===== src/rtl/cpu_pkg.sv =====
// cpu_pkg: shared vectors, exception FSM state encoding and branch-offset sign extension
package cpu_pkg;
  localparam logic [31:0] RST_VEC_D = 32'h0000_3000;
  localparam logic [31:0] EXC_VEC_D = 32'h0000_4180;
  typedef enum logic {NORM = 1'b0, EXC = 1'b1} exc_state_t;
  function automatic logic [31:0] sext16(input logic [15:0] v);
    return {{16{v[15]}}, v};
  endfunction
endpackage


===== src/rtl/pc_next_mux.sv =====
// pc_next_mux: next-PC priority mux (jr > jmp > br_taken > pc+4); in pc/jr_tgt/jmp_idx/br_imm + selects, out pc_next
module pc_next_mux #(
  parameter int AW = 32
) (
  input  logic [AW-1:0] pc,
  input  logic          jr,
  input  logic [AW-1:0] jr_tgt,
  input  logic          jmp,
  input  logic [25:0]   jmp_idx,
  input  logic          br_taken,
  input  logic [15:0]   br_imm,
  output logic [AW-1:0] pc_next
);
  import cpu_pkg::*;
  logic [AW-1:0] pc_plus4, br_off;
  assign pc_plus4 = pc + AW'(4);
  assign br_off = AW'($signed(sext16(br_imm))) << 2;
  always_comb pc_next = jr ? jr_tgt :
                        jmp ? {pc_plus4[AW-1:28], jmp_idx, 2'b00} :
                        br_taken ? pc_plus4 + br_off : pc_plus4;
endmodule


===== src/rtl/pc_gen_unit.sv =====
// pc_gen_unit: fetch PC generator with stall/ready handshake, redirects, EPC, exception FSM and update counter; out pc/pc_valid/epc/in_exc/misalign/upd_cnt
module pc_gen_unit
  import cpu_pkg::*;
#(
  parameter int            AW      = 32,
  parameter logic [AW-1:0] RST_VEC = AW'(RST_VEC_D),
  parameter logic [AW-1:0] EXC_VEC = AW'(EXC_VEC_D),
  parameter int            CNT_W   = 32
) (
  input  logic             clk,
  input  logic             rst,
  input  logic             if_ready,
  input  logic             stall,
  input  logic             br_taken,
  input  logic [15:0]      br_imm,
  input  logic             jmp,
  input  logic [25:0]      jmp_idx,
  input  logic             jr,
  input  logic [AW-1:0]    jr_tgt,
  input  logic             exc_req,
  input  logic             eret,
  output logic [AW-1:0]    pc,
  output logic             pc_valid,
  output logic [AW-1:0]    epc,
  output logic             in_exc,
  output logic             misalign,
  output logic [CNT_W-1:0] upd_cnt
);
  exc_state_t state, state_n;
  logic [AW-1:0] pc_mux, pc_d;
  logic adv, take_exc, take_eret, wr;
  pc_next_mux #(.AW(AW)) u_mux (
    .pc(pc), .jr(jr), .jr_tgt(jr_tgt), .jmp(jmp), .jmp_idx(jmp_idx),
    .br_taken(br_taken), .br_imm(br_imm), .pc_next(pc_mux)
  );
  assign adv = pc_valid & if_ready & ~stall;
  assign take_exc = (state == NORM) & exc_req;
  assign take_eret = (state == EXC) & eret;
  assign wr = adv | take_exc | take_eret;
  assign in_exc = state == EXC;
  assign misalign = |pc[1:0];
  always_comb begin
    state_n = take_exc ? EXC : take_eret ? NORM : state;
    pc_d = take_exc ? EXC_VEC : take_eret ? epc : adv ? pc_mux : pc;
  end
  always_ff @(posedge clk or posedge rst) begin
    if (rst) begin
      state <= NORM;
      pc <= RST_VEC;
      epc <= '0;
      upd_cnt <= '0;
      pc_valid <= 1'b0;
    end else begin
      state <= state_n;
      pc_valid <= 1'b1;
      if (wr) begin
        pc <= pc_d;
        upd_cnt <= upd_cnt + CNT_W'(1);
      end
      if (take_exc) epc <= pc;
    end
  end
endmodule


===== config.mk =====
export PLATFORM = asap7
export DESIGN_NAME = pc_gen_unit
export DESIGN_NICKNAME = d
export VERILOG_FILES = /design/src/rtl/cpu_pkg.sv /design/src/rtl/pc_next_mux.sv /design/src/rtl/pc_gen_unit.sv
export SDC_FILE = /design/constraint.sdc
export NUM_CORES = 1
export LEC_CHECK = 0
export BUFFER_PORTS_ARGS = -buffer_cell BUFx2_ASAP7_75t_R
export CAP_MARGIN = 40
export CORE_MARGIN = 3
export CORE_UTILIZATION = 26
export CORNER = WC
export DETAILED_ROUTE_END_ITERATION = 8
export GPL_TIMING_DRIVEN = 0
export PLACE_DENSITY = 0.52
export SLEW_MARGIN = 20
export SYNTH_ARGS = -nofsm -noshare
export SYNTH_HDL_FRONTEND = slang
export SYNTH_SLANG_ARGS = --single-unit
export TNS_END_PERCENT = 30

===== constraint.sdc =====
# times in ps, capacitances in fF
create_clock -name clk -period 745 [get_ports clk]
set_clock_uncertainty 15 [all_clocks]
set_input_delay 0 -clock clk [delete_from_list [all_inputs] [get_ports clk]]
set_output_delay 0 -clock clk [all_outputs]
set_load 2 [all_outputs]

===== asap7_excerpts/config.mk =====
# Some lines of asap7/config.mk
# The design's config.mk overrides what is set with ?=.
export DONT_USE_CELLS          = *x1p*_ASAP7* *xp*_ASAP7*
export DONT_USE_CELLS          += SDF* ICG*
export MIN_ROUTING_LAYER       ?= M2
export MIN_CLK_ROUTING_LAYER   ?= M4
export MAX_ROUTING_LAYER       ?= M7

===== asap7_excerpts/tech.lef =====
# Some lines of asap7/lef/asap7_tech_1x_201209.lef
LAYER M2
  TYPE ROUTING ;
  DIRECTION HORIZONTAL ;
  WIDTH 0.018 ;
  PITCH 0.045 0.036 ;
END M2
LAYER M3
  TYPE ROUTING ;
  DIRECTION VERTICAL ;
  PITCH 0.036 ;
  WIDTH 0.018 ;
END M3
LAYER M4
  TYPE ROUTING ;
  DIRECTION HORIZONTAL ;
  PITCH 0.048 ;
  WIDTH 0.024 ;
END M4
LAYER M5
  TYPE ROUTING ;
  DIRECTION VERTICAL ;
  PITCH 0.048 ;
  WIDTH 0.024 ;
END M5
LAYER M6
  TYPE ROUTING ;
  DIRECTION HORIZONTAL ;
  PITCH 0.064 ;
  WIDTH 0.032 ;
END M6
LAYER M7
  TYPE ROUTING ;
  DIRECTION VERTICAL ;
  PITCH 0.064 ;
  WIDTH 0.032 ;
  TYPE ROUTING ;
  DIRECTION VERTICAL ;
END M7
# Some lines of asap7/lef/asap7sc7p5t_28_R_1x_220121a.lef
SITE asap7sc7p5t
  CLASS CORE ;
  SIZE 0.054 BY 0.270 ;
END asap7sc7p5t

===== asap7_excerpts/setRC.tcl =====
# Some lines of asap7/setRC.tcl
# kohm/um and fF/um, for estimates until the routed wires are extracted.
set_layer_rc -layer M2 -resistance 4.62311E-02 -capacitance 1.84542E-01
set_layer_rc -layer M3 -resistance 3.63251E-02 -capacitance 1.53955E-01
set_layer_rc -layer M4 -resistance 2.03083E-02 -capacitance 1.89434E-01
set_layer_rc -layer M5 -resistance 1.93005E-02 -capacitance 1.71593E-01
set_layer_rc -layer M6 -resistance 1.18619E-02 -capacitance 1.76146E-01
set_layer_rc -layer M7 -resistance 1.25311E-02 -capacitance 1.47030E-01
set_wire_rc -signal -resistance 3.23151E-02 -capacitance 1.73323E-01
set_wire_rc -clock -resistance 5.13971E-02 -capacitance 1.44549E-01

===== asap7_excerpts/cells.lib =====
/* An excerpt, not the whole library; the values are those that the flow read. Cells: for some kinds
   of gate, the type with the most total area after synthesis of the first run. Some cells of the
   worst setup path after synthesis of the first run are included. Some of that path's arcs have
   their delay table, in full. Of an arc's conditions, only those that set its delay on the path are
   kept. Units and nominal conditions, the same in each file, are given once. Everything else is
   left out. */
/* asap7/lib/NLDM/asap7sc7p5t_AO_RVT_SS_nldm_211120.lib.gz */
library (asap7sc7p5t_AO_RVT_SS_nldm_211120) {
  delay_model : table_lookup;
  capacitive_load_unit (1,ff);
  leakage_power_unit : "1pW";
  time_unit : "1ps";
  voltage_unit : "1V";
  input_threshold_pct_fall : 50;
  input_threshold_pct_rise : 50;
  nom_temperature : 100;
  nom_voltage : 0.63;
  output_threshold_pct_fall : 50;
  output_threshold_pct_rise : 50;
  slew_lower_threshold_pct_fall : 10;
  slew_lower_threshold_pct_rise : 10;
  slew_upper_threshold_pct_fall : 90;
  slew_upper_threshold_pct_rise : 90;
  operating_conditions (PVT_0P63V_100C) {
    process : 1;
    temperature : 100;
    voltage : 0.63;
  }
  lu_table_template (delay_template_7x7_x1) {
    variable_1 : input_net_transition;
    variable_2 : total_output_net_capacitance;
  }
  cell (AO21x1_ASAP7_75t_R) {
    area : 0.08748;
    pin (Y) {
      direction : output;
      function : "(A1 * A2) + (B)";
      timing () {
        related_pin : "B";
        timing_sense : positive_unate;
        timing_type : combinational;
        when : "(!A1 * A2)";
        cell_rise (delay_template_7x7_x1) {
          index_1 ("5, 10, 20, 40, 80, 160, 320");
          index_2 ("0.72, 1.44, 2.88, 5.76, 11.52, 23.04, 46.08");
          values ( \
            "19.6543, 24.6058, 34.0038, 52.509, 89.3497, 162.938, 310.063", \
            "21.4816, 26.4092, 35.837, 54.3619, 91.2158, 164.803, 311.894", \
            "25.0036, 29.9268, 39.3891, 57.9067, 94.7838, 168.369, 315.478", \
            "30.6768, 35.6699, 45.143, 63.7159, 100.612, 174.238, 321.329", \
            "38.6171, 43.681, 53.1996, 71.8767, 108.809, 182.415, 329.525", \
            "49.503, 54.7643, 64.3441, 82.9674, 120.145, 193.583, 340.705", \
            "64.017, 69.8778, 79.7196, 98.3889, 135.352, 209.259, 356.42" \
          );
        }
      }
    }
    pin (A1) {
      direction : input;
      capacitance : 0.514506;
    }
    pin (A2) {
      direction : input;
      capacitance : 0.528252;
    }
    pin (B) {
      direction : input;
      capacitance : 0.529141;
    }
  }
}
/* asap7/lib/NLDM/asap7sc7p5t_INVBUF_RVT_SS_nldm_220122.lib.gz */
library (asap7sc7p5t_INVBUF_RVT_SS_nldm_211120) {
  lu_table_template (delay_template_7x7_x1) {
    variable_1 : input_net_transition;
    variable_2 : total_output_net_capacitance;
  }
  cell (BUFx3_ASAP7_75t_R) {
    area : 0.08748;
    pin (Y) {
      direction : output;
      function : "A";
      timing () {
        related_pin : "A";
        timing_sense : positive_unate;
        timing_type : combinational;
        cell_fall (delay_template_7x7_x1) {
          index_1 ("5, 10, 20, 40, 80, 160, 320");
          index_2 ("1.44, 2.88, 5.76, 11.52, 23.04, 46.08, 92.16");
          values ( \
            "24.8193, 28.1881, 33.8516, 43.8214, 62.7618, 100.097, 174.548", \
            "26.432, 29.8185, 35.4588, 45.4512, 64.3912, 101.754, 176.216", \
            "30.0864, 33.4763, 39.1304, 49.1311, 68.0859, 105.434, 179.877", \
            "37.0392, 40.4033, 46.0787, 56.0753, 74.8951, 112.239, 186.67", \
            "47.6339, 51.3206, 57.2445, 67.4644, 86.3942, 123.388, 197.774", \
            "61.529, 65.5229, 72.0153, 82.5057, 101.724, 138.992, 212.794", \
            "79.2514, 83.8899, 91.0093, 102.165, 121.673, 158.937, 233.361" \
          );
        }
      }
    }
    pin (A) {
      direction : input;
      capacitance : 0.587707;
    }
  }
}
/* asap7/lib/NLDM/asap7sc7p5t_OA_RVT_SS_nldm_211120.lib.gz */
library (asap7sc7p5t_OA_RVT_SS_nldm_211120) {
  cell (OA21x2_ASAP7_75t_R) {
    area : 0.10206;
    leakage_power () {
      value : 2495.68;
    }
    pin (Y) {
      direction : output;
      function : "(A1 * B) + (A2 * B)";
    }
    pin (A1) {
      direction : input;
      capacitance : 0.513005;
    }
    pin (A2) {
      direction : input;
      capacitance : 0.542924;
    }
    pin (B) {
      direction : input;
      capacitance : 0.531608;
    }
  }
}
/* asap7/lib/NLDM/asap7sc7p5t_SEQ_RVT_SS_nldm_220123.lib */
library (asap7sc7p5t_SEQ_RVT_SS_nldm_220123) {
  cell (DFFASRHQNx1_ASAP7_75t_R) {
    area : 0.37908;
    leakage_power () {
      value : 4004.39;
    }
    pin (QN) {
      direction : output;
      function : "IQN";
    }
    pin (CLK) {
      direction : input;
      capacitance : 0.433982;
    }
    pin (D) {
      direction : input;
      capacitance : 0.527811;
    }
    pin (RESETN) {
      direction : input;
      capacitance : 0.704025;
    }
    pin (SETN) {
      direction : input;
      capacitance : 1.02641;
    }
    ff (IQN,IQNN) {
      clear : "!SETN";
      clocked_on : "CLK";
      next_state : "!D";
      preset : "!RESETN";
    }
  }
}
/* asap7/lib/NLDM/asap7sc7p5t_SIMPLE_RVT_SS_nldm_211120.lib.gz */
library (asap7sc7p5t_SIMPLE_RVT_SS_nldm_211120) {
  lu_table_template (delay_template_7x7_x1) {
    variable_1 : input_net_transition;
    variable_2 : total_output_net_capacitance;
  }
  cell (NAND2x1_ASAP7_75t_R) {
    area : 0.08748;
    leakage_power () {
      value : 1019.9;
    }
    pin (Y) {
      direction : output;
      function : "(!A) + (!B)";
    }
    pin (A) {
      direction : input;
      capacitance : 0.924899;
    }
    pin (B) {
      direction : input;
      capacitance : 0.924444;
    }
  }
  cell (OR3x1_ASAP7_75t_R) {
    area : 0.08748;
    leakage_power () {
      value : 1201.74;
    }
    pin (Y) {
      direction : output;
      function : "(A) + (B) + (C)";
    }
    pin (A) {
      direction : input;
      capacitance : 0.549179;
    }
    pin (B) {
      direction : input;
      capacitance : 0.510903;
    }
    pin (C) {
      direction : input;
      capacitance : 0.511424;
    }
  }
  cell (OR5x1_ASAP7_75t_R) {
    area : 0.11664;
    pin (Y) {
      direction : output;
      function : "(A) + (B) + (C) + (D) + (E)";
      timing () {
        related_pin : "D";
        timing_sense : positive_unate;
        timing_type : combinational;
        cell_fall (delay_template_7x7_x1) {
          index_1 ("5, 10, 20, 40, 80, 160, 320");
          index_2 ("0.72, 1.44, 2.88, 5.76, 11.52, 23.04, 46.08");
          values ( \
            "69.546, 76.6316, 87.8139, 105.88, 136.812, 193.92, 305.612", \
            "70.6704, 77.7571, 88.9359, 107.023, 137.926, 195.044, 306.767", \
            "72.6214, 79.7066, 90.896, 108.955, 139.894, 196.992, 308.696", \
            "75.9131, 82.9926, 94.1743, 112.245, 143.154, 200.287, 311.997", \
            "81.584, 88.6694, 99.8168, 117.873, 148.839, 205.947, 317.661", \
            "89.0666, 96.4455, 108.16, 126.682, 158.154, 215.469, 327.197", \
            "99.0578, 106.962, 119.133, 138.457, 170.528, 228.652, 341.015" \
          );
        }
      }
    }
    pin (A) {
      direction : input;
      capacitance : 0.483058;
    }
    pin (B) {
      direction : input;
      capacitance : 0.434739;
    }
    pin (C) {
      direction : input;
      capacitance : 0.433194;
    }
    pin (D) {
      direction : input;
      capacitance : 0.434474;
    }
    pin (E) {
      direction : input;
      capacitance : 0.47167;
    }
  }
  cell (XNOR2x2_ASAP7_75t_R) {
    area : 0.16038;
    leakage_power () {
      value : 3279.96;
    }
    pin (Y) {
      direction : output;
      function : "(A * B) + (!A * !B)";
    }
    pin (A) {
      direction : input;
      capacitance : 0.902191;
    }
    pin (B) {
      direction : input;
      capacitance : 0.858791;
    }
  }
}

Yosys cells after proc, flatten, opt, wreduce, memory -nomap -nowiden

Index checks and enable logic that the tools add are counted.

$add $sub $neg: 3
Multiplexer cells: 8
Bitwise operators: 8
Reductions and logical operators: 4

Operators with widths:

| operator              | count |
|---|---|
| $mux 32               | 6 |
| $add 32x1->32 const B | 1 |
| $add 32x3->32 const B | 1 |
| $add 32x32->32        | 1 |
| $and 1x1->1           | 4 |
| $reduce_bool 3->1     | 1 |
| $mux 1                | 2 |
| $not 1->1             | 2 |
| $or 1x1->1            | 2 |
| $reduce_and 2->1      | 1 |
| $reduce_bool 2->1     | 1 |
| $reduce_or 2->1       | 1 |

Bits in registers: 98
Output and inout port bits: 99
Word-level logic and storage cells: 28

Depth between registers and ports, before layout

Gate-level depths: netlist of the first run.

Word-level depth: 8
Depth in mapped cells: 16
Mapped depth without buffers: 13

By module

From an unflattened synthesis of the first run, not the netlist that was laid out.

Cells, all modules: 1,109
Area, all modules: 137.562 um^2

Modules (own cells, without submodules):

| module      | times used | cells each | area an instance (um^2) | sequential area each (um^2) |
|---|---|---|---|---|
| pc_gen_unit | 1          | 504        | 71.136                  | 37.150 |
| pc_next_mux | 1          | 605        | 66.426                  | 0.000 |

Least setup slack after synthesis of the first run

OpenSTA, ideal clock, no wires.

Path type: flip-flop to flip-flop
From: register pc[4]
To: register pc[30]
Setup time: 33.0 ps
Arrival time: 772.8 ps
Data required time: 697.0 ps
Path slack: -75.8 ps
Stages on the path, launching flop included: 16
Clock period less this slack: 820.8 ps
Cells stage by stage: DFFASRHQNx1 > OR4x1 > BUFx6f > OR3x1 > BUFx3 > OR3x1 > BUFx3 > OR5x1 > OA211x2 > AOI21x1 > AND2x2 > AND4x1 > AO21x1 > XNOR2x1 > OA211x2 > BUFx3

Cells in the longest elaborated chain, start to end: 8

Ends and longest elaborated chain:

| element                  | RTL line          | text |
|---|---|---|
| start: declaration       | pc_gen_unit.sv:22 | `output logic [AW-1:0] pc,` |
| start signal: assignment | pc_gen_unit.sv:57 | `pc <= pc_d;` |
| $add 32x3->32 *          | pc_next_mux.sv:16 | `assign pc_plus4 = pc + AW'(4);` |
| $add 32x32->32           | pc_next_mux.sv:20 | `br_taken ? pc_plus4 + br_off : pc_plus4;` |
| $mux 32                  | pc_next_mux.sv:20 |  |
| $mux 32 *                | pc_next_mux.sv:19 | `jmp ? {pc_plus4[AW-1:28], jmp_idx, 2'b00} :` |
| $mux 32 *                | pc_next_mux.sv:18 | `always_comb pc_next = jr ? jr_tgt :` |
| $mux 32 * (3 in a row)   | pc_gen_unit.sv:44 | `pc_d = take_exc ? EXC_VEC : take_eret ? epc : adv ? pc_mux : pc;` |

Mark *: on every way between the ends. The rest lies on a longest branch, timed or not. The select of a mux whose other input is x is not followed.
A chain may end at the register's enable or synchronous reset.

Worst setup path in the final report of the first run

From: register pc[8]
To: register pc[28]

Same word-level chain as after synthesis.

Use of the excerpt's cells after synthesis of the first run

Instances and area:

| library cell                  | count | total area (um^2) |
|---|---|---|
| DFFASRHQNx1                   | 98    | 37.150 |
| XNOR2x2                       | 70    | 11.227 |
| OA21x2                        | 72    | 7.348 |
| NAND2x1                       | 72    | 6.299 |
| OR3x1                         | 68    | 5.949 |
| AO21x1                        | 60    | 5.249 |
| BUFx3                         | 12    | 1.050 |
| OR5x1                         | 8     | 0.933 |
| types not in the excerpt (34) | 579   | 56.541 |
| total                         | 1,039 | 131.745 |

Slew, load and delay along the worst setup path after synthesis of the first run

OpenSTA, ideal clock, no wires.

Path type: flip-flop to flip-flop
Clock arrival at the launching flip-flop: 0.0 ps

Arc by arc:

| library cell | pins    | edges      | input slew (ps) | fanout | load capacitance (fF) | arc delay (ps) | output arrival (ps) |
|---|---|---|---|---|---|---|---|
| DFFASRHQNx1  | CLK->QN | rise->fall | 0.0             | 6      | 4.36                  | 112.6          | 112.6 |
| OR4x1        | C->Y    | fall->fall | 73.9            | 1      | 1.12                  | 71.1           | 183.7 |
| BUFx6f       | A->Y    | fall->fall | 27.6            | 9      | 6.15                  | 35.2           | 218.9 |
| OR3x1        | A->Y    | fall->fall | 17.9            | 2      | 1.49                  | 48.6           | 267.5 |
| BUFx3        | A->Y    | fall->fall | 26.9            | 10     | 6.44                  | 42.7           | 310.2 |
| OR3x1        | A->Y    | fall->fall | 28.7            | 4      | 1.89                  | 54.0           | 364.2 |
| BUFx3        | A->Y    | fall->fall | 30.9            | 10     | 6.05                  | 43.4           | 407.6 |
| OR5x1        | D->Y    | fall->fall | 27.5            | 1      | 0.36                  | 70.3           | 477.9 |
| OA211x2      | B->Y    | fall->fall | 22.7            | 2      | 1.97                  | 60.8           | 538.7 |
| AOI21x1      | B->Y    | fall->rise | 27.2            | 3      | 1.79                  | 28.7           | 567.4 |
| AND2x2       | A->Y    | rise->rise | 38.8            | 2      | 1.43                  | 36.9           | 604.3 |
| AND4x1       | D->Y    | rise->rise | 18.9            | 1      | 0.53                  | 44.5           | 648.8 |
| AO21x1       | B->Y    | rise->rise | 20.8            | 1      | 1.40                  | 29.9           | 678.6 |
| XNOR2x1      | B->Y    | rise->rise | 26.8            | 1      | 0.45                  | 32.1           | 710.8 |
| OA211x2      | A1->Y   | rise->rise | 20.5            | 1      | 0.59                  | 38.5           | 749.3 |
| BUFx3        | A->Y    | rise->rise | 16.7            | 1      | 0.53                  | 23.5           | 772.8 |

Arrival time: 772.8 ps
Data required time: 697.0 ps
Path slack: -75.8 ps

==> flow_metrics.py, run 1 <==
metrics = {
    "outcome": {
        "status": "complete, but fails checks",
        "violations": "negative setup slack",
    },
    "grt": {
        "grt-ovfl-total": 0,
        "track_usage_pct": 7.091,
        "grt_pass1_wl_um": 7003,
        "grt_start_max_net_pins": 30,
        "grt_pass1_vias": 10720,
    },
    "power": {
        "p_int_w": 0.0004538,
        "power_frac_seq_pct": 24.9,
        "total_power_w": 0.0007864,
        "switchingPower_w": 0.0003309,
        "power_density_nw_per_um2": 4711,
        "p_comb_share_pct": 63.2,
        "switching_share_pct": 42.08,
        "leakagePower_nw": 1660,
        "ir_drop_v": 0.001706,
        "clockPowerShare_pct": 11.9,
    },
    "die": {
        "rows": 82,
        "ioPinCount": 182,
        "die_w_um": 28.51,
        "die-area_um2": 812.8,
        "dieHeight_um": 28.51,
        "core_um2": 497.4,
        "start_util_pct": 26.49,
    },
    "sta": {
        "tightest_slew_ps": 176.9,
        "drv_slew": 0,
        "period_share_pct": 109.0,
        "fin_crit_ps": 811.9,
        "rsz0062_at_grt": "true",
        "fmax_ghz": 1.232,
        "finalHoldViolCount": 0,
        "final-setup-viol-count": 21,
        "finalWorstSetupSlack_ps": -66.89,
        "slew_headroom_pct": 44.71,
    },
    "drt": {
        "num_vias": 12050,
        "ant_nets": 0,
        "postRouteWirelength_um": 4988,
        "drc": 0,
        "drt-pass1-iter-count": 4,
        "wl_per_cell_um": 3.116,
        "drtIter0Drc": 331,
        "viasPerCell": 7.527,
    },
    "critical_path": {
        "crit_fanout": 6,
        "required_ps": 783,
        "critPathArrivalTime_ps": 850,
        "criticalPathCategory": "reg -> reg",
        "cp-end-kind": "flip-flop",
        "cp-start-kind": "flip-flop",
    },
    "synth": {
        "synthFlopType": "DFFASRHQNx1",
        "synth_compound_area_share_pct": 26.90,
        "synth_seq_cells": 98,
        "syn_area_per_cell_um2": 0.1268,
        "ys_seq_area_share_pct": 28.20,
        "syn-cell-area_um2": 131.7,
        "async_flop_share_pct": 100.0,
        "synth_adder_area_share_pct": 1.206,
        "yosys_warnings": 1,
        "synth_comb_area_leader": "compound AO/OA/AOI/OAI gates",
        "synthSimpleGateAreaFrac_pct": 24.31,
        "synthCells": 1039,
        "synth_xor_area_share_pct": 10.41,
        "synth_cell_types": 42,
    },
    "clocking": {
        "cts_htree_levels": 3,
        "cts_root_buf": "BUFx8",
        "cts_sinks": 98,
        "ctsLongestPathBuffers": 2,
        "cts.clk_slew.worst_paths_ps": 30,
        "clkLatencyLatePin_ps": 87,
        "cts_tree": "done",
        "numCtsBuffers": 9,
    },
    "layout": {
        "antenna-diode-count": 0,
        "n_fill_cell": 2493,
        "layout_common_cells": "BUFx2, INVx1, TIEHIx1",
        "area_delta_synth_final_pct": 26.70,
        "drive_gt1_share_pct": 46.76,
        "final_area_um2": 166.9,
        "final_core_util_pct": 33.56,
        "sequential_cell_area_um2": 37.15,
        "nets": 1517,
        "final_common_cell": "BUFx2",
        "multiInputGateArea_um2": 83.50,
    },
    "worst_hold_path": {
        "min_path_type": "in -> reg",
    },
    "flow_run": {
        "maxCapViolations": 0,
    },
    "placement": {
        "dp_hpwl_um": 3922,
        "place.gp.congestion": 0.5981,
        "place_area_um2": 154.9,
        "io_buffers": 178,
    },
}
[Yosys cell counts (all sizes together), types with 3 or more instances]
master	number	area share (%)
OR3	68	4.5
AOI211	12	1.6
NOR2	23	1.5
OR2	27	1.8
OR4	23	1.8
OA22	5	0.55
AO211	3	0.53
OA211	19	1.7
AND2	47	3.1
XOR2	9	1.1
AO32	23	2.0
AOI22	4	0.44
AOI21	14	1.2
OA21	72	5.6
XNOR2	76	9.3
NAND3	4	0.49
OA31	8	1.3
AND3	37	2.5
NAND2	72	4.8
INV	128	4.3
NOR3	10	1.2
BUF	81	4.7
OR5	8	0.71
AO21	60	4.0
AND5	6	0.53
AOI221	6	0.93
MAJ	9	0.90
DFFASRHQN	98	28
AO222	5	0.66
AND4	18	1.4
OAI21	23	2.0
AO221	31	3.4
AO22	3	0.30
[flip-flops by register name, summed over array words and instances, names as in the netlist]
register  cells
upd_cnt      32
epc          32
pc_valid      1
in_exc        1
pc           32
[power groups by stage]
stage | registers (W) | logic [W] | clock network [W]
3_3_place_gp | 0.000202 | 0.000467 | 0
6_report | 0.000196 | 0.000497 | 0.0000939
5_1_grt | 0.000199 | 0.000521 | 0.000100
4_1_cts | 0.000196 | 0.000497 | 0.0000958
3_5_place_dp | 0.000201 | 0.000469 | 0
2_1_floorplan | 0.000196 | 0.000360 | 0
[cell type report]
cell class / instances / share of cell area (%)
flip-flops and latches: 98 / 22.26
clock buffers: 11 / 1.170
plain buffers: 78 / 3.948
repair buffers: 287 / 13.29
multi-input cells: 731 / 50.02
clock inverters: 5 / 0.4542
inverters: 128 / 3.398
tie cells: 99 / 2.594
well taps: 164 / 2.865
[layer usage]
metal / GRT usage [%] / vias up / routed length [um]
M1: - / 4321 / -
M4: 4.559 / 124 / 696
M2: 14.47 / 6841 / 1812
M6: 0 / 0 / 3
M5: 1.966 / 8 / 195
M3: 13.70 / 757 / 2280
M7: 0 / - / 0
[path summary, 6_finish.rpt]
check / startpoint / end / slack [ps] / depth (start not counted)
setup / recovery: pc[8] / pc[28] / -67 / 13
hold / removal: jr_tgt[21] / pc[21] / 3 / 4
setup reg to reg: pc[8] / pc[28] / -67 / 13
hold reg to reg: pc[31] / pc[31] / 68 / 1
max in group asynchronous: rst / epc[9] / 608 / 7
min in group asynchronous: rst / upd_cnt[23] / 15 / 6
[worst max-delay path, cell delays in order, from the launching register on]
cell and delay (ps):
DFFASRHQNx1 115, OR4x1 85, OR3x1 62, BUFx6f 32, OR3x1 59, BUFx6f 39, OR5x1 70, OA211x2 63
AOI211x1 33, OA211x2 52, OA211x2 40, AO21x1 33, XNOR2x2 58, AOI221x1 21
[metrics by stage]
step	worst slack [ps]	hold slack (ps)	TNS [ps]	std cells
after CTS	-75.04	0.6602	-1033	1593
after global routing	-83.28	0.5786	-1392	1601
after global placement	-134.8	29.96	-2166	1479
after detailed placement	-132.9	18.15	-1982	1482
after floorplan	-68.77	-1.074	-599.4	1137
final	-66.89	3.187	-1035	1601
[logic make-up (layout without fill, tap and decap cells)]
logic type	after synthesis	count (layout)
DFF	98	98
buffers and inverters	209	509
AOI/OAI and AO/OA	292	292
xor gates and xnor gates	85	85
and+or+nand+nor	343	343
other	1	99
adders and majority gates	11	11
[repair_timing]
action | 4_1_cts | 5_1_grt
hold endpoints to repair | 87 | 0
setup buffers | 58 | 10
hold buffers | 39 | 0
pin swaps | 46 | 30
gates resized for setup | 27 | 8
setup endpoints to repair | 30 | 28
Note: power is estimated with default switching activity, not from simulation.
==> run 2, diff against run 1 <==
Settings changed: BUFFER_PORTS_ARGS -buffer_cell BUFx2_ASAP7_75t_R to default, CORE_MARGIN 3 to 1, DONT_BUFFER_PORTS from default to 1, PLACE_DENSITY 0.52 to 0.48, SYNTH_HIERARCHICAL from default to 1, SYNTH_MINIMUM_KEEP_SIZE from default to 0.
==> run 2 against run 1 <==
Compared with the run above:
- the flow still finishes with violations (negative setup slack)
- non-clock buffer count is 206 lower
- synthesized cell count is 6.7% higher
- cell count is 8.1% lower
- largest power group unchanged
- highest routed layer is now M5
==> flow_metrics.py, run 2 <==
metrics = {
    "sta": {
        "tns_ps": -4403,
        "finalWorstSetupSlack_ps": -238.2,
        "finalHoldViolCount": 0,
        "drv_slew": 0,
        "slew_headroom_pct": 51.62,
        "period_share_pct": 132.0,
        "rsz0062_at_grt": "true",
        "fin_crit_ps": 983.2,
        "tightest_slew_ps": 154.8,
        "fmax_ghz": 1.017,
        "whs_ps": 4.121,
        "final-setup-viol-count": 25,
    },
    "clocking": {
        "cts_root_buf": "BUFx8",
        "cts.clk_slew.worst_paths_ps": 26,
        "numCtsBuffers": 9,
        "clkLatencyLatePin_ps": 82,
        "cts_sinks": 98,
        "cts_htree_levels": 3,
        "ctsLongestPathBuffers": 2,
        "cts_tree": "done",
    },
    "critical_path": {
        "rr_worst_depth": 20,
        "r2r_end": "pc[21]",
        "critPathArrivalTime_ps": 1021,
        "criticalPathCategory": "reg -> reg",
        "cp-end-kind": "flip-flop",
        "cp-start-kind": "flip-flop",
        "required_ps": 783,
        "crit_fanout": 5,
        "r2r_setup_slack_ps": -238,
        "rr_startpoint": "pc[2]",
    },
    "synth": {
        "ys_seq_area_share_pct": 27.01,
        "async_flop_share_pct": 100.0,
        "synthMostInstantiatedCell": "INVx1",
        "synthCells": 1109,
        "syn_area_per_cell_um2": 0.1240,
        "synth_cell_types": 54,
        "synth_seq_cells": 98,
        "yosysTopAreaCell": "DFFASRHQNx1",
        "synthTopCellsByCount": "INVx1, AO21x1, DFFASRHQNx1, AND3x1, XNOR2x2",
        "synth_area_leaders": "DFFASRHQNx1, XNOR2x2, AO21x1, AND3x1, OA21x2",
        "syn-cell-area_um2": 137.6,
        "synth_top_area_share_pct": 27.01,
        "synthFlopType": "DFFASRHQNx1",
        "yosys_warnings": 33,
    },
    "flow_run": {
        "maxCapViolations": 0,
    },
    "die": {
        "rows": 84,
        "die-area_um2": 625.1,
        "core_um2": 520.5,
        "ioPinCount": 182,
        "dieHeight_um": 25.00,
        "die_w_um": 25.00,
        "start_util_pct": 26.43,
    },
    "power": {
        "clockPowerShare_pct": 12.5,
        "switching_share_pct": 41.15,
        "leakagePower_nw": 1524,
        "ir_drop_v": 0.0009692,
        "power_frac_seq_pct": 26.3,
        "switchingPower_w": 0.0002960,
        "p_comb_share_pct": 61.2,
        "p_int_w": 0.0004217,
        "power_density_nw_per_um2": 4592,
        "total_power_w": 0.0007192,
    },
    "grt": {
        "grt-ovfl-total": 0,
        "grt_start_max_net_pins": 30,
        "grt_pass1_wl_um": 6142,
        "grt_pass1_vias": 9819,
        "track_usage_pct": 8.231,
    },
    "drt": {
        "ant_nets": 0,
        "postRouteWirelength_um": 4332,
        "drc": 0,
        "viasPerCell": 7.540,
        "drtIter0Drc": 209,
        "drt-pass1-iter-count": 4,
        "num_vias": 11100,
        "wl_per_cell_um": 2.943,
    },
    "layout": {
        "multiInputGateArea_um2": 87.64,
        "layout_common_cells": "BUFx2, INVx1, AO21x1",
        "area_delta_synth_final_pct": 13.85,
        "largestRegisters": "epc: 32 flops, pc: 32 flops, upd_cnt: 32 flops",
        "antenna-diode-count": 0,
        "sequential_cell_area_um2": 37.15,
        "final_common_cell": "BUFx2",
        "nets": 1384,
        "drive_gt1_share_pct": 38.27,
        "final_area_um2": 156.6,
        "n_fill_cell": 2550,
    },
    "outcome": {
        "violations": "negative setup slack",
        "status": "complete, but fails checks",
    },
    "placement": {
        "dpl_worst_slack_ps": -291.6,
        "place_area_um2": 148.1,
        "io_buffers": 0,
        "place.gp.congestion": 0.5806,
        "dp_hpwl_um": 3542,
    },
    "worst_hold_path": {
        "min_path_type": "in -> async",
    },
}
run 2: cell types whose count changed in the layout (fill, tap and decap cells not counted), sizes merged, moves of 9 or more:
cell,delta
AND3,+62
INV,+18
AO21,+62
AO221,-22
AO22,+9
XNOR2,+22
OR3,-17
AO32,-16
BUF,-203
OAI21,-12
run 2: timing repair:
item                                    CTS  global route
gates cloned                              0             0
endpoints found under the setup margin   25            25
setup buffers                            22             5
resized for setup                        16             6
hold buffers                             51             0
pin swaps                                21            16
hold endpoints to repair                130             0
run 2: area by class of cell:
| class | instances | area share (%) |
|---|---|---|
| Sequential cell | 98 | 23.72 |
| Tap cell | 168 | 3.128 |
| Multi-Input combinational cell | 784 | 55.96 |
| Timing Repair Buffer | 81 | 4.366 |
| Clock buffer | 14 | 1.452 |
| Tie cell | 99 | 2.765 |
| Inverter | 148 | 4.254 |
| Buffer | 78 | 4.217 |
| Clock inverter | 2 | 0.1396 |
run 2: worst max path at each step:
| stage | start | to | slack (ps) | cells after the start |
|---|---|---|---|---|
| 2_1_floorplan | pc[2] | pc[21] | -199 | 20 |
| 3_3_place_gp | pc[2] | pc[21] | -296 | 20 |
| 3_5_place_dp | pc[2] | pc[21] | -292 | 20 |
| 4_1_cts | pc[2] | pc[21] | -249 | 20 |
| 5_1_grt | pc[2] | pc[21] | -258 | 20 |
| 6_report | pc[2] | pc[21] | -238 | 20 |
run 2: cell families (layout without fill, tap and decap cells):
family / after synthesis / in the layout / share of synthesized area [%]
adder cells (fa/ha/maj): 6 / 6 / 0.6783
flip-flops: 98 / 98 / 27.01
AND/OR/NAND/NOR: 366 / 366 / 25.15
buffers and inverters: 226 / 323 / 9.401
XOR/XNOR: 112 / 112 / 13.17
AO/OA/AOI/OAI: 300 / 300 / 24.56
other: 1 / 99 / 0.03180
run 2: worst max-delay path, stage by stage (launching register included):
cell         delay, ps
DFFASRHQNx1         94
INVx2               39
BUFx6f              36
XNOR2x2             58
FAx1                57
FAx1                41
INVx1               41
OR2x2               40
AO221x1             36
AND4x2              55
AO211x2             47
AO21x1              36
AO221x1             46
AO32x1              55
XNOR2x2             62
AND2x4              29
XNOR2x1             22
OA222x2             52
AO21x1              30
AND3x1              37
AO21x1              24
run 2: power groups by stage:
stage / registers, W / clock network, W / logic (W)
3_3_place_gp: 0.000192 / 0 / 0.000423
4_1_cts: 0.000189 / 0.0000922 / 0.000440
5_1_grt: 0.000192 / 0.0000962 / 0.000463
6_report: 0.000189 / 0.0000902 / 0.000440
3_5_place_dp: 0.000191 / 0 / 0.000427
2_1_floorplan: 0.000189 / 0 / 0.000367
run 2: per-stage QoR:
step	cells	util [%]
global route	1472	30.09
global placement	1375	28.21
floorplan	1207	-
finish	1472	30.09
CTS	1468	30.01
detailed placement	1379	28.45
run 2: per-layer routing:
layer	vias to the layer above	track usage (%)	share of wire (%)	wire (um)
M1	4076	-	-	-
M2	6265	18.11	38	1661
M3	635	16.34	47	2038
M4	123	3.427	10	449
M5	0	2.324	4.2	183
M6	0	0	0	0
M7	-	0	0	0
